[src/rtl/cg_phase_sequencer.sv]
// cg_phase_sequencer
//   Phase scheduler for one conjugate-gradient solver run. Walks the
//   INIT_RR -> MATVEC -> DOT_PAP -> ALPHA -> UPD_XR -> DOT_RR -> CHECK loop,
//   with BETA -> UPD_P closing each non-final iteration. Each active phase
//   fires a one-cycle start at its engine and waits for that engine's done.
//   Addressing belongs to the engines; this block only orders them.
//
// Ports
//   clk, reset            clock, async active-high reset
//   start, abort          run request (IDLE/DONE/ERROR only), synchronous abort
//   total                 vector length, latched on an accepted start
//   converged             residual flag, sampled when DOT_RR completes
//   mv_*, dot_*, div_*,   engine start pulses / done inputs and operand selects
//   upd_*
//   block_count           total / NO_OF_UNITS captured at start
//   phase, iteration      current state encoding, completed iterations
//   busy, done, halt,     run status
//   error, conv_hit
module cg_phase_sequencer #(
    parameter int NO_OF_UNITS    = 8,
    parameter int MAX_ITER       = 16,
    parameter int TIMEOUT_CYCLES = 65535,
    parameter int ITER_W         = 16
) (
    input  logic              clk,
    input  logic              reset,
    input  logic              start,
    input  logic              abort,
    input  logic [31:0]       total,
    input  logic              converged,
    output logic              mv_start,
    input  logic              mv_done,
    output logic              dot_start,
    input  logic              dot_done,
    output logic              dot_sel,
    output logic              div_start,
    input  logic              div_done,
    output logic              div_sel,
    output logic              upd_start,
    input  logic              upd_done,
    output logic              upd_sel,
    output logic [31:0]       block_count,
    output logic [3:0]        phase,
    output logic [ITER_W-1:0] iteration,
    output logic              busy,
    output logic              done,
    output logic              halt,
    output logic              error,
    output logic              conv_hit
);

    localparam int SHIFT  = $clog2(NO_OF_UNITS);
    localparam int WAIT_W = $clog2(TIMEOUT_CYCLES + 1);

    localparam logic [3:0] S_IDLE    = 4'd0;
    localparam logic [3:0] S_INIT_RR = 4'd1;
    localparam logic [3:0] S_MATVEC  = 4'd2;
    localparam logic [3:0] S_DOT_PAP = 4'd3;
    localparam logic [3:0] S_ALPHA   = 4'd4;
    localparam logic [3:0] S_UPD_XR  = 4'd5;
    localparam logic [3:0] S_DOT_RR  = 4'd6;
    localparam logic [3:0] S_CHECK   = 4'd7;
    localparam logic [3:0] S_BETA    = 4'd8;
    localparam logic [3:0] S_UPD_P   = 4'd9;
    localparam logic [3:0] S_DONE    = 4'd10;
    localparam logic [3:0] S_ERROR   = 4'd11;

    localparam logic [ITER_W-1:0] MAX_ITER_V  = ITER_W'(MAX_ITER);
    localparam logic [ITER_W-1:0] LAST_ITER_V = ITER_W'(MAX_ITER - 1);
    localparam logic [WAIT_W-1:0] TIMEOUT_V   = WAIT_W'(TIMEOUT_CYCLES);

    logic [3:0]        state_q, state_d;
    logic [31:0]       blk_q, blk_d;
    logic [ITER_W-1:0] iter_q, iter_d;
    logic              halt_q, halt_d;
    logic              conv_q, conv_d;
    logic              armed_q, armed_d;
    logic [WAIT_W-1:0] wait_q, wait_d;
    logic              mv_start_q, mv_start_d;
    logic              dot_start_q, dot_start_d;
    logic              div_start_q, div_start_d;
    logic              upd_start_q, upd_start_d;

    logic              is_active;
    logic              eng_done;
    logic [3:0]        nxt_ok;
    logic              accept;
    logic              timeout;
    logic              can_start;
    logic              enter;
    logic [31:0]       new_blk;

    assign new_blk = total >> SHIFT;

    // Which engine owns the current state and where its done leads.
    always_comb begin
        is_active = 1'b0;
        eng_done  = 1'b0;
        nxt_ok    = S_IDLE;
        case (state_q)
            S_INIT_RR: begin is_active = 1'b1; eng_done = dot_done; nxt_ok = S_MATVEC;  end
            S_MATVEC:  begin is_active = 1'b1; eng_done = mv_done;  nxt_ok = S_DOT_PAP; end
            S_DOT_PAP: begin is_active = 1'b1; eng_done = dot_done; nxt_ok = S_ALPHA;   end
            S_ALPHA:   begin is_active = 1'b1; eng_done = div_done; nxt_ok = S_UPD_XR;  end
            S_UPD_XR:  begin is_active = 1'b1; eng_done = upd_done; nxt_ok = S_DOT_RR;  end
            S_DOT_RR:  begin is_active = 1'b1; eng_done = dot_done; nxt_ok = S_CHECK;   end
            S_BETA:    begin is_active = 1'b1; eng_done = div_done; nxt_ok = S_UPD_P;   end
            S_UPD_P:   begin is_active = 1'b1; eng_done = upd_done; nxt_ok = S_MATVEC;  end
            default:   ;
        endcase
    end

    // armed_q only rises after the start pulse has gone out, so a done that
    // coincides with its own start is never taken.
    assign accept    = is_active && armed_q && eng_done;
    assign timeout   = is_active && (wait_q == TIMEOUT_V);
    assign can_start = (state_q == S_IDLE) || (state_q == S_DONE) || (state_q == S_ERROR);

    // Branch order encodes precedence: abort > timeout > done > start.
    always_comb begin
        state_d = state_q;
        blk_d   = blk_q;
        iter_d  = iter_q;
        halt_d  = halt_q;
        conv_d  = conv_q;
        if (abort && (state_q != S_IDLE)) begin
            state_d = S_IDLE;
            halt_d  = 1'b0;
            conv_d  = 1'b0;
        end else if (timeout) begin
            state_d = S_ERROR;
        end else if (accept) begin
            state_d = nxt_ok;
            if (state_q == S_DOT_RR) conv_d = converged;
        end else if (state_q == S_CHECK) begin
            if (conv_q) begin
                state_d = S_DONE;
            end else begin
                iter_d = (iter_q == MAX_ITER_V) ? iter_q : iter_q + ITER_W'(1);
                if (iter_q == LAST_ITER_V) begin
                    halt_d  = 1'b1;
                    state_d = S_DONE;
                end else begin
                    state_d = S_BETA;
                end
            end
        end else if (start && can_start) begin
            blk_d   = new_blk;
            iter_d  = '0;
            halt_d  = 1'b0;
            conv_d  = 1'b0;
            state_d = (new_blk == 32'd0) ? S_ERROR : S_INIT_RR;
        end
    end

    // Start pulses are registered on the entering edge, so they occupy
    // exactly the first cycle of the new state.
    always_comb begin
        enter       = (state_d != state_q);
        mv_start_d  = enter && (state_d == S_MATVEC);
        dot_start_d = enter && ((state_d == S_INIT_RR) || (state_d == S_DOT_PAP) ||
                                (state_d == S_DOT_RR));
        div_start_d = enter && ((state_d == S_ALPHA) || (state_d == S_BETA));
        upd_start_d = enter && ((state_d == S_UPD_XR) || (state_d == S_UPD_P));
        armed_d     = enter ? 1'b0
                            : (armed_q | mv_start_q | dot_start_q | div_start_q | upd_start_q);
        wait_d      = (enter || !is_active) ? '0 : wait_q + WAIT_W'(1);
    end

    always_ff @(posedge clk or posedge reset) begin
        if (reset) begin
            state_q     <= S_IDLE;
            blk_q       <= '0;
            iter_q      <= '0;
            halt_q      <= 1'b0;
            conv_q      <= 1'b0;
            armed_q     <= 1'b0;
            wait_q      <= '0;
            mv_start_q  <= 1'b0;
            dot_start_q <= 1'b0;
            div_start_q <= 1'b0;
            upd_start_q <= 1'b0;
        end else begin
            state_q     <= state_d;
            blk_q       <= blk_d;
            iter_q      <= iter_d;
            halt_q      <= halt_d;
            conv_q      <= conv_d;
            armed_q     <= armed_d;
            wait_q      <= wait_d;
            mv_start_q  <= mv_start_d;
            dot_start_q <= dot_start_d;
            div_start_q <= div_start_d;
            upd_start_q <= upd_start_d;
        end
    end

    assign mv_start    = mv_start_q;
    assign dot_start   = dot_start_q;
    assign div_start   = div_start_q;
    assign upd_start   = upd_start_q;
    assign dot_sel     = (state_q == S_INIT_RR) || (state_q == S_DOT_RR);
    assign div_sel     = (state_q == S_BETA);
    assign upd_sel     = (state_q == S_UPD_P);
    assign block_count = blk_q;
    assign phase       = state_q;
    assign iteration   = iter_q;
    assign busy        = is_active || (state_q == S_CHECK);
    assign done        = (state_q == S_DONE);
    assign error       = (state_q == S_ERROR);
    assign halt        = halt_q;
    assign conv_hit    = conv_q;

endmodule

[config.mk]
export PLATFORM = ihp-sg13g2
export DESIGN_NAME = cg_phase_sequencer
export DESIGN_NICKNAME = d
export VERILOG_FILES = /design/src/rtl/cg_phase_sequencer.sv
export SDC_FILE = /design/constraint.sdc
export NUM_CORES = 1
export LEC_CHECK = 0
export BUFFER_PORTS_ARGS = -buffer_cell sg13g2_buf_2
export CAP_MARGIN = 20
export CORE_MARGIN = 24
export CORE_UTILIZATION = 50
export DETAILED_ROUTE_END_ITERATION = 10
export HOLD_SLACK_MARGIN = 0.05
export PLACE_DENSITY = 0.82
export SETUP_SLACK_MARGIN = 0.5
export SKIP_CTS_REPAIR_TIMING = 1
export SLEW_MARGIN = 20
export SYNTH_ARGS = -nofsm -noshare
export SYNTH_HDL_FRONTEND = slang
export SYNTH_SLANG_ARGS = --single-unit
[constraint.sdc]
create_clock -name clk -period 1.8 [get_ports clk]
set_clock_uncertainty 0.1 [all_clocks]
set_input_delay 0.27 -clock clk [delete_from_list [all_inputs] [get_ports clk]]
set_output_delay 0.27 -clock clk [all_outputs]
set_load 0.005 [all_outputs]
==> impl_results.md, run 1 <==
- Global-route wire length before repair: 25.97 mm
- Total GRT Usage: 7.934%
- Pwr Density: 573.7 nW/um^2
- GRT Residual Overflow: 0
- Die W: 169.6 um
- CTS tree: done
- Leak Pwr: 338.1 nW
- Vias per cell: 6.243
- Area of the core: 14230 sq um
- Post-synthesis compound-gate area fraction: 7.435%
- Multiplexer share of the synthesized area: 8.100%
- Worst-Skew Late Latency: 330 ps
- Worst slew margin: 89.20%
- Worst Hold Launch: total[16]
- Die Height: 169.6 um
- Reg2reg path depth: 10
- Top Ports: 105
- Highest clock rate: 532.0 MHz
- Largest net degree at the start of global routing: 17
- Sequential share of the synthesized area: 47.72%
- Worst Path Arrival: 1990 ps
- Register-to-register setup slack: -80 ps
- DRT iter0 DRCs: 326
- Commonest cells after routing, fill and taps aside: buf_2, buf_1, dfrbpq_1
- H-Tree Depth: 4
- VDD IR max: 10.79 mV
- Rows: 31
- Startpoint Class: register
- CP Cell Sequence: buf_8, nor4_2, nand2b_2, nand4_1, buf_1, a21oi_1, o21ai_1, a22oi_1, buf_2, and4_1
- R2r startpoint: phase[1]
- Detail Route Antenna Nets: 0
- Vias: 4058
- Fin. Hold Viols: 0
- Vias in the first global route: 3850
- Area Overhead vs Synth: 38.44%
- Port-buffer cells: 98
- Post-synthesis cell type count: 35
- Worst path slowest cell: nand4_1
- Worst R2R End: wait_q[2]
- CTS Buf Count: 17
- Unrepaired setup endpoints after global routing: yes
- Crit path buf inv count: 3
- Final worst slack: -79.79 ps
- GPL Wtd Cong: 0.5693
- Status: finished, violations left
- Final Cycle Share: 104.4%
- Drt total wl: 18.46 mm
- Fin. max-slew vios: 0
- Critical path required time: 1910 ps
- Max-fanout violation count: 1
- Worst Hold Depth: 3
- Simple-gate share of the synthesized area: 24.67%
- Crit-path leading delay family: simple AND/OR/NAND/NOR gates
- Failing checks: fanout limit, setup timing
- Xor-xnor portion of the synthesized cell area: 5.891%
- Worst slack, placed: -173.0 ps
- Share of cells above drive strength 1: 31.69%
- Critical path class: reg2reg
- Fin util: 71.91%
- Hold Path Class: in2reg
- CP max FO: 8
- Clock Sinks: 72
- Root Buffer: buf_4
- Wire per inst: 28.40 um
- Tap cell count: 0
- Largest family of logic cells by synthesized area: simple AND/OR/NAND/NOR gates
- Fillers: 615
- Initial antenna violation count: 0
- Die area: 28760 sq um
- Antenna Cells: 0
- Dpl hpwl: 13.81 mm
- Syn avg cell area: 18.07 sq um
- Starting density of the core: 51.94%
- Max cap viols: 0
- Clock transition at path regs: 30 ps
- Flops & latches, synth: 72
- Nets: 685
- Crit path largest cell delay: 200 ps
- DR DRC count: 0
- Finish-stage setup viols: 21
- Yosys warns: 1
- Fin crit period: 1880 ps
- Setup crit end kind: register
- Syn Inst Count: 409
- Worst slew pin tran: 270.8 ps
- Netlist Area Pre-Place: 7392 sq um
- Drt pass-1 iters: 4
- Clock Path Buffers: 2
- Worst hold endpoint: block_count[13]
- Most common cell after layout, fill and taps aside: buf_2
==> tightest hold or removal path, stage by stage <==
cell and delay (ps):
buf_2 60, buf_1 60, mux2_1 80
==> where the power goes <==
group,total (W),internal (W),switching (W)
registers,0.00286,0.00270,0.000158
logic,0.00189,0.00108,0.000818
clock network,0.00112,0.000682,0.000435
total,0.00587,0.00446,0.00141
==> final cells by class <==
class	instances	area, sq um	area share [%]
timing repair buffer	249	2635	25.74
clock buffer	17	391.9	3.830
inverter	10	58.06	0.5674
sequential	72	3534	34.54
tie	3	21.77	0.2128
clock inverter	8	43.55	0.4255
multi-input combinational	291	3549	34.68
==> synth_stat cells <==
library cell | number | area, sq um
or2_1 | 1 | 9.072
or4_1 | 5 | 72.58
nand3b_1 | 5 | 63.50
tielo | 1 | 7.258
inv_1 | 10 | 54.43
nor2_2 | 1 | 10.89
nor4_2 | 2 | 43.55
nor3_2 | 1 | 16.33
a21oi_2 | 1 | 14.52
buf_2 | 14 | 127.0
nand2b_1 | 13 | 117.9
nor3_1 | 11 | 99.79
a21oi_1 | 13 | 117.9
and4_1 | 22 | 319.3
buf_4 | 7 | 101.6
a221oi_1 | 7 | 101.6
dfrbpq_1 | 72 | 3527
nand4_1 | 15 | 163.3
a21o_1 | 9 | 114.3
and3_1 | 7 | 88.91
xnor2_1 | 13 | 188.7
nand2b_2 | 2 | 29.03
a22oi_1 | 6 | 65.09
o21ai_1 | 15 | 136.1
nor2b_1 | 3 | 27.22
xor2_1 | 17 | 246.8
buf_1 | 10 | 72.58
nor4_1 | 12 | 130.6
mux2_1 | 33 | 598.8
buf_8 | 4 | 94.35
nand2_1 | 21 | 152.4
or3_1 | 6 | 76.20
nor2_1 | 28 | 203.2
nand3_1 | 16 | 145.2
and2_1 | 6 | 54.43
==> cell families after synthesis <==
kind of cell	count (synthesis)
other	1
flip-flops	72
AND/OR/NAND/NOR	177
multiplexers	33
XOR/XNOR	30
buffers and inverters	45
AO/OA/AOI/OAI	51
==> layer usage <==
layer   up-vias  routed length (um)  global-route usage (%)
Metal1     2006                   -                       -
Metal2     1906                9936                   19.91
Metal3      144                7783                   12.62
Metal4        2                 741                       0
Metal5        -                   2                       0
==> registers in the layout, summed over array words and instances (netlist names), 4 cells and up <==
signal       flops
block_count     29
wait_q          16
phase            4
iteration       16
==> worst max path at each step <==
stage / to / start / cells past startpoint / slack (ps)
2_1_floorplan: dot_start / phase[0] / 11 / 140
3_3_place_gp: wait_q[9] / total[10] / 9 / -100
3_5_place_dp: wait_q[8] / total[5] / 9 / -170
4_1_cts: wait_q[8] / phase[2] / 10 / -100
5_1_grt: armed_q / phase[0] / 12 / -150
6_report: wait_q[2] / phase[1] / 10 / -80
==> stage by stage <==
step / hold slack (ps) / std cells / area (sq um) / TNS (ps) / total power (W)
after floorplan: 185.0 / 411 / 7577 / 0 / 0.003771
after global placement: 208.0 / 581 / 8929 / -1622 / 0.004432
after detailed placement: 208.5 / 581 / 8929 / -3086 / 0.004493
after CTS: 19.84 / 606 / 9364 / -1365 / 0.005614
after global routing: 63.78 / 650 / 10230 / -2852 / 0.006111
final: 92.33 / 650 / 10230 / -1128 / 0.005871
(Power assumes the default switching activity.)
==> run 2: changes to the inputs <==
Settings changed: RECOVER_POWER set to 25.
==> run 2 against run 1 <==
Compared with the run above: the flow still finishes with violations (fanout limit, setup timing); largest power group unchanged; wire length is the same; largest cell class unchanged; fmax is the same; sequential share of layout area is essentially flat; via count is the same; clock-buffer cell count is the same; global-route usage is the same; final area is essentially flat; clock power is essentially flat; sequential power is essentially flat; register-to-register slack is essentially flat.
==> impl_results.md, run 2 (same netlist as run 1, synthesis figures left out) <==
- Status: finished, violations left
- Failing checks: fanout limit, setup timing
- Worst-Skew Late Latency: 330 ps (about the same)
- Most common cell after layout, fill and taps aside: buf_2
- DR DRC count: 0 (unchanged)
- Final worst slack: -79.79 ps (unchanged)
- Fin crit period: 1880 ps (unchanged)
- Port-buffer cells: 98 (unchanged)
- Worst Hold Launch: total[16]
- Register-to-register setup slack: -80 ps (about the same)
- Finish-stage setup viols: 21 (unchanged)
- H-Tree Depth: 4 (unchanged)
- Pwr Density: 573.8 nW/um^2 (about the same)
- Clock transition at path regs: 30 ps (about the same)
- Drt pass-1 iters: 4 (unchanged)
- Antenna Cells: 0 (unchanged)
- Reg2reg path depth: 10 (unchanged)
- Post-place instance area: 8929 sq um (unchanged)
- Share of cells above drive strength 1: 31.54% (-0.15 points)
- Clock Sinks: 72 (unchanged)
- Total GRT Usage: 7.934% (unchanged)
- Hold Path Class: in2reg
- Hold WS: 92.33 ps (unchanged)
- Area Overhead vs Synth: 38.41% (about the same)
- Wire per inst: 28.40 um (unchanged)
- GRT Residual Overflow: 0 (unchanged)
- Worst path slowest cell: nand4_1
- Largest net degree at the start of global routing: 17 (unchanged)
- Fin util: 71.90% (about the same)
- DR WL Metal3: 7.783 mm (unchanged)
- Worst Path Arrival: 1990 ps (about the same)
- Die W: 169.6 um (unchanged)
- Unrepaired setup endpoints after global routing: yes
- Setup crit end kind: register
- GPL Wtd Cong: 0.5693 (unchanged)
- Worst slew pin tran: 270.8 ps (unchanged)
- Vias in the first global route: 3850 (unchanged)
- Die area: 28760 sq um (unchanged)
- CTS tree: done
- Wire length on Metal2: 9.936 mm (unchanged)
- Fin Setup TNS: -1128 ps (unchanged)
- Rows: 31 (unchanged)
- Detail Route Antenna Nets: 0 (unchanged)
- Clock Path Buffers: 2 (unchanged)
- Max-fanout violation count: 1 (unchanged)
- Finished Cell Area: 10230 sq um (about the same)
- Worst slew margin: 89.20% (unchanged)
- Commonest cells after routing, fill and taps aside: buf_2, buf_1, dfrbpq_1
- Worst hold endpoint: block_count[13]
- CP Cell Sequence: buf_8, nor4_2, nand2b_2, nand4_1, buf_1, a21oi_1, o21ai_1, a22oi_1, buf_2, and4_1
- DRT iter0 DRCs: 326 (unchanged)
- Crit path buf inv count: 3 (unchanged)
- Final Non-Filler Cells: 650 (unchanged)
- VDD IR max: 10.79 mV (unchanged)
- Crit path largest cell delay: 200 ps (about the same)
- Fin. Hold Viols: 0 (unchanged)
- Final Cycle Share: 104.4% (unchanged)
- Vias: 4058 (unchanged)
- Starting density of the core: 51.94% (unchanged)
- Area of the core: 14230 sq um (unchanged)
- Critical path required time: 1910 ps (about the same)
- Worst Hold Depth: 3 (unchanged)
- Top Ports: 105 (unchanged)
- Vias per cell: 6.243 (unchanged)
- Global-route wire length before repair: 25.97 mm (unchanged)
- Nets: 685 (unchanged)
- R2r startpoint: phase[1]
- Metal4 WL: 741 um (unchanged)
- CP startpoint: phase[1]
- Tap cell count: 0 (unchanged)
- Cells after DPL: 581 (unchanged)
- Die Height: 169.6 um (unchanged)
- Fin. max-slew vios: 0 (unchanged)
- Max FFs per register: 29 (unchanged)
- Critical path class: reg2reg
- Root Buffer: buf_4
- Initial antenna violation count: 0 (unchanged)
- Startpoint Class: register
- Max cap viols: 0 (unchanged)
- Drt total wl: 18.46 mm (unchanged)
- Crit-path leading delay family: simple AND/OR/NAND/NOR gates
- Dpl hpwl: 13.81 mm (unchanged)
- CP max FO: 8 (unchanged)
- Worst R2R End: wait_q[2]
- Highest clock rate: 532.0 MHz (unchanged)
- CTS Buf Count: 17 (unchanged)
- Leak Pwr: 338.0 nW (about the same)
-- run 2: cell types whose count changed in the layout (fill, tap and decap cells not counted) --
cell / delta
inv_2: -1
inv_1: +1
-- run 2: cell type report --
class / count / area, sq um
tie cells: 3 / 21.77
flip-flops and latches: 72 / 3534
inverters: 10 / 56.25
repair buffers: 249 / 2635
multi-input cells: 291 / 3549
fillers: 616 / 3999
clock inverters: 8 / 43.55
clock buffers: 17 / 391.9
-- run 2: worst max path at each step --
stage	end	slack (ps)	cells after the start
floorplan	dot_start	140	11
global placement	wait_q[9]	-100	9
detailed placement	wait_q[8]	-170	9
CTS	wait_q[8]	-100	10
global route	armed_q	-150	12
finish	wait_q[2]	-80	10
-- run 2: worst reg2reg max path, stage delays in order, from the launching register on --
cell      delay [ps]
dfrbpq_2         190
buf_8             80
nor4_2           180
nand2b_2         150
nand4_1          200
buf_1            120
a21oi_1          130
o21ai_1          100
a22oi_1          160
buf_2            170
and4_1           170
-- run 2: power by group --
part	total [W]	internal, W	switching [W]
Combinational	0.00189	0.00108	0.000818
Clock	0.00112	0.000682	0.000435
Sequential	0.00286	0.00270	0.000158
-- run 2: layer usage --
metal	track usage (%)	share of wire, %	vias up
Metal5	0	0.011	-
Metal4	0	4.0	2
Metal3	12.62	42	144
Metal2	19.91	54	1906
Metal1	-	-	2006
-- run 2: per-stage QoR --
stage | setup WS, ps | total power, W
CTS | -95.73 | 0.005614
floorplan | 136.7 | 0.003771
global route | -152.8 | 0.006111
global placement | -97.49 | 0.004432
finish | -79.79 | 0.005870
detailed placement | -173.0 | 0.004493
==> run 3: changes to the inputs <==
Settings changed: CORE_UTILIZATION 50 to 59, PLACE_DENSITY 0.82 to 0.9.
Clock period 1.8 ns to 2.2 ns, I/O delays scaled along.
==> run 3 against run 2 <==
Compared with the run above: the flow finishes with violations (fanout limit); cell count down 8.5%; utilization rose by 6.7 points; non-clock buffer count fell by 55; critical path depth is the same; sequential share of layout area grew 3.5 points; register-to-register slack better by 360 ps; largest power group unchanged; global-route usage grew 0.18 points; flip-flop and latch count unchanged; total power is 22% lower; fmax down 2.1%.
==> impl_results.md, run 3 (same netlist as run 1, synthesis figures left out) <==
- Leak Pwr: 238.5 nW (-29%)
- VDD IR max: 6.180 mV (-43%)
- Critical path class: reg2reg
- Commonest cells after routing, fill and taps aside: buf_2, dfrbpq_1, buf_1
- GR peak layer: Metal2
- Metal3 usage: 13.50% (+0.88 points)
- Final Cycle Share: 87.30% (-17 points)
- Wire per inst: 28.38 um (about the same)
- GPL Wtd Cong: 0.5865 (+3.0%)
- Fin. Hold Viols: 0 (unchanged)
- Most common cell after layout, fill and taps aside: buf_2
- Starting density of the core: 62.45% (+11 points)
- Vias: 3864 (-4.8%)
- Clock Sinks: 72 (unchanged)
- Setup crit end kind: register
- Root Buffer: buf_4
- Worst-Skew Late Latency: 340 ps (about the same)
- Finish-stage setup viols: 0 (-100%)
- Clock transition at path regs: 30 ps (about the same)
- DRT iter0 DRCs: 288 (-12%)
- Die area: 25580 sq um (-11%)
- Cells after DPL: 525 (-9.6%)
- Hold Path Class: in2reg
- Fin. max-slew vios: 0 (unchanged)
- Die W: 159.9 um (-5.7%)
- Failing checks: fanout limit
- Fin Setup TNS: 0 ps (+1128 ps)
- Total GRT Usage: 8.112% (+0.18 points)
- Metal4 Resource Use GR: 0.1747% (+0.17 points)
- CTS tree: done
- Worst slew margin: 88.12% (-1.1 points)
- Clock Path Buffers: 2 (unchanged)
- CP max FO: 7 (-1)
- Rows: 28 (-9.7%)
- Vias per cell: 6.494 (+4.0%)
- Fin util: 78.57% (+6.7 points)
- Drt pass-1 iters: 5 (+1)
- Drt total wl: 16.89 mm (-8.5%)
- Worst Path Arrival: 2010 ps (+20 ps)
- Initial antenna violation count: 0 (unchanged)
- Status: finished, violations left
- Share of cells above drive strength 1: 29.24% (-2.3 points)
- Highest clock rate: 520.7 MHz (-2.1%)
- Unrepaired setup endpoints after global routing: yes
- Max FFs per register: 29 (unchanged)
- Area Overhead vs Synth: 25.82%
- Tap cell count: 0 (unchanged)
- Largest net degree at the start of global routing: 17 (unchanged)
- DR DRC count: 0 (unchanged)
- Die Height: 159.9 um (-5.7%)
- GRT Residual Overflow: 0 (unchanged)
- Hold WS: 96.94 ps (+4.610 ps)
- Global-route wire length before repair: 23.83 mm (-8.2%)
- Max-fanout violation count: 1 (unchanged)
- Metal2 Track Usage GR: 19.42% (-0.48 points)
- Top Ports: 105 (unchanged)
- Dpl hpwl: 12.34 mm (-11%)
- H-Tree Depth: 4 (unchanged)
- Vias in the first global route: 3637 (-5.5%)
- Port-buffer cells: 98 (unchanged)
- Final Non-Filler Cells: 595 (-8.5%)
- Pwr Density: 492.8 nW/um^2 (-14%)
- Critical path required time: 2290 ps (+380 ps)
- Antenna Cells: 0 (unchanged)
- Max cap viols: 0 (unchanged)
- Detail Route Antenna Nets: 0 (unchanged)
- Fin crit period: 1921 ps (+40.88 ps)
- CTS Buf Count: 17 (unchanged)
- Worst slew pin tran: 297.9 ps (+27.08 ps)
- Startpoint Class: register
- Area of the core: 11840 sq um (-17%)
- Nets: 630 (-8.0%)
run 3: worst max-delay path: stages (launching register included):
cell and delay (ps):
dfrbpq_2 230, a21o_1 140, a221oi_1 270, and4_1 250, a221oi_1 100, a221oi_1 170
o21ai_1 90, buf_2 120, buf_8 90, buf_16 70, a221oi_1 130
run 3: metrics by stage:
stage | instance area (sq um) | setup WS (ps) | total power (W)
final | 9301 | 279.3 | 0.004583
after global routing | 9301 | 214.8 | 0.004793
after CTS | 8724 | 114.3 | 0.004361
after detailed placement | 8288 | 130.7 | 0.003455
after global placement | 8288 | 157.8 | 0.003411
after floorplan | 7408 | 511.8 | 0.003007
run 3: power by group:
group          internal [W]  switching (W)  total (W)
clock network      0.000558       0.000360   0.000918
logic              0.000721       0.000586    0.00131
registers           0.00221       0.000147    0.00236
total               0.00349        0.00109    0.00458
run 3: cell type report:
| class | instances | area, sq um |
|---|---|---|
| timing repair buffer | 194 | 1773 |
| multi-input combinational | 291 | 3480 |
| sequential | 72 | 3536 |
| fill | 424 | 2537 |
| clock buffer | 17 | 391.9 |
| inverter | 10 | 54.43 |
| tie | 3 | 21.77 |
| clock inverter | 8 | 43.55 |
run 3: metal layers:
metal,share of wire [%],vias up,wire length (um)
Metal1,-,1895,-
Metal2,48,1773,8080
Metal3,45,188,7660
Metal4,6.3,8,1071
Metal5,0.43,-,73
run 3: path summary, 6_finish.rpt:
| kind | startpoint | end | slack, ps | cells after the start |
|---|---|---|---|---|
| max in group asynchronous | reset | armed_q | 1220 | 4 |
| min | total[6] | block_count[3] | 100 | 2 |
| min in group asynchronous | reset | iteration[3] | 260 | 2 |
| max | phase[3] | dot_start | 280 | 10 |
| min reg2reg | halt | halt | 210 | 2 |
| max reg2reg | phase[3] | dot_start | 280 | 10 |
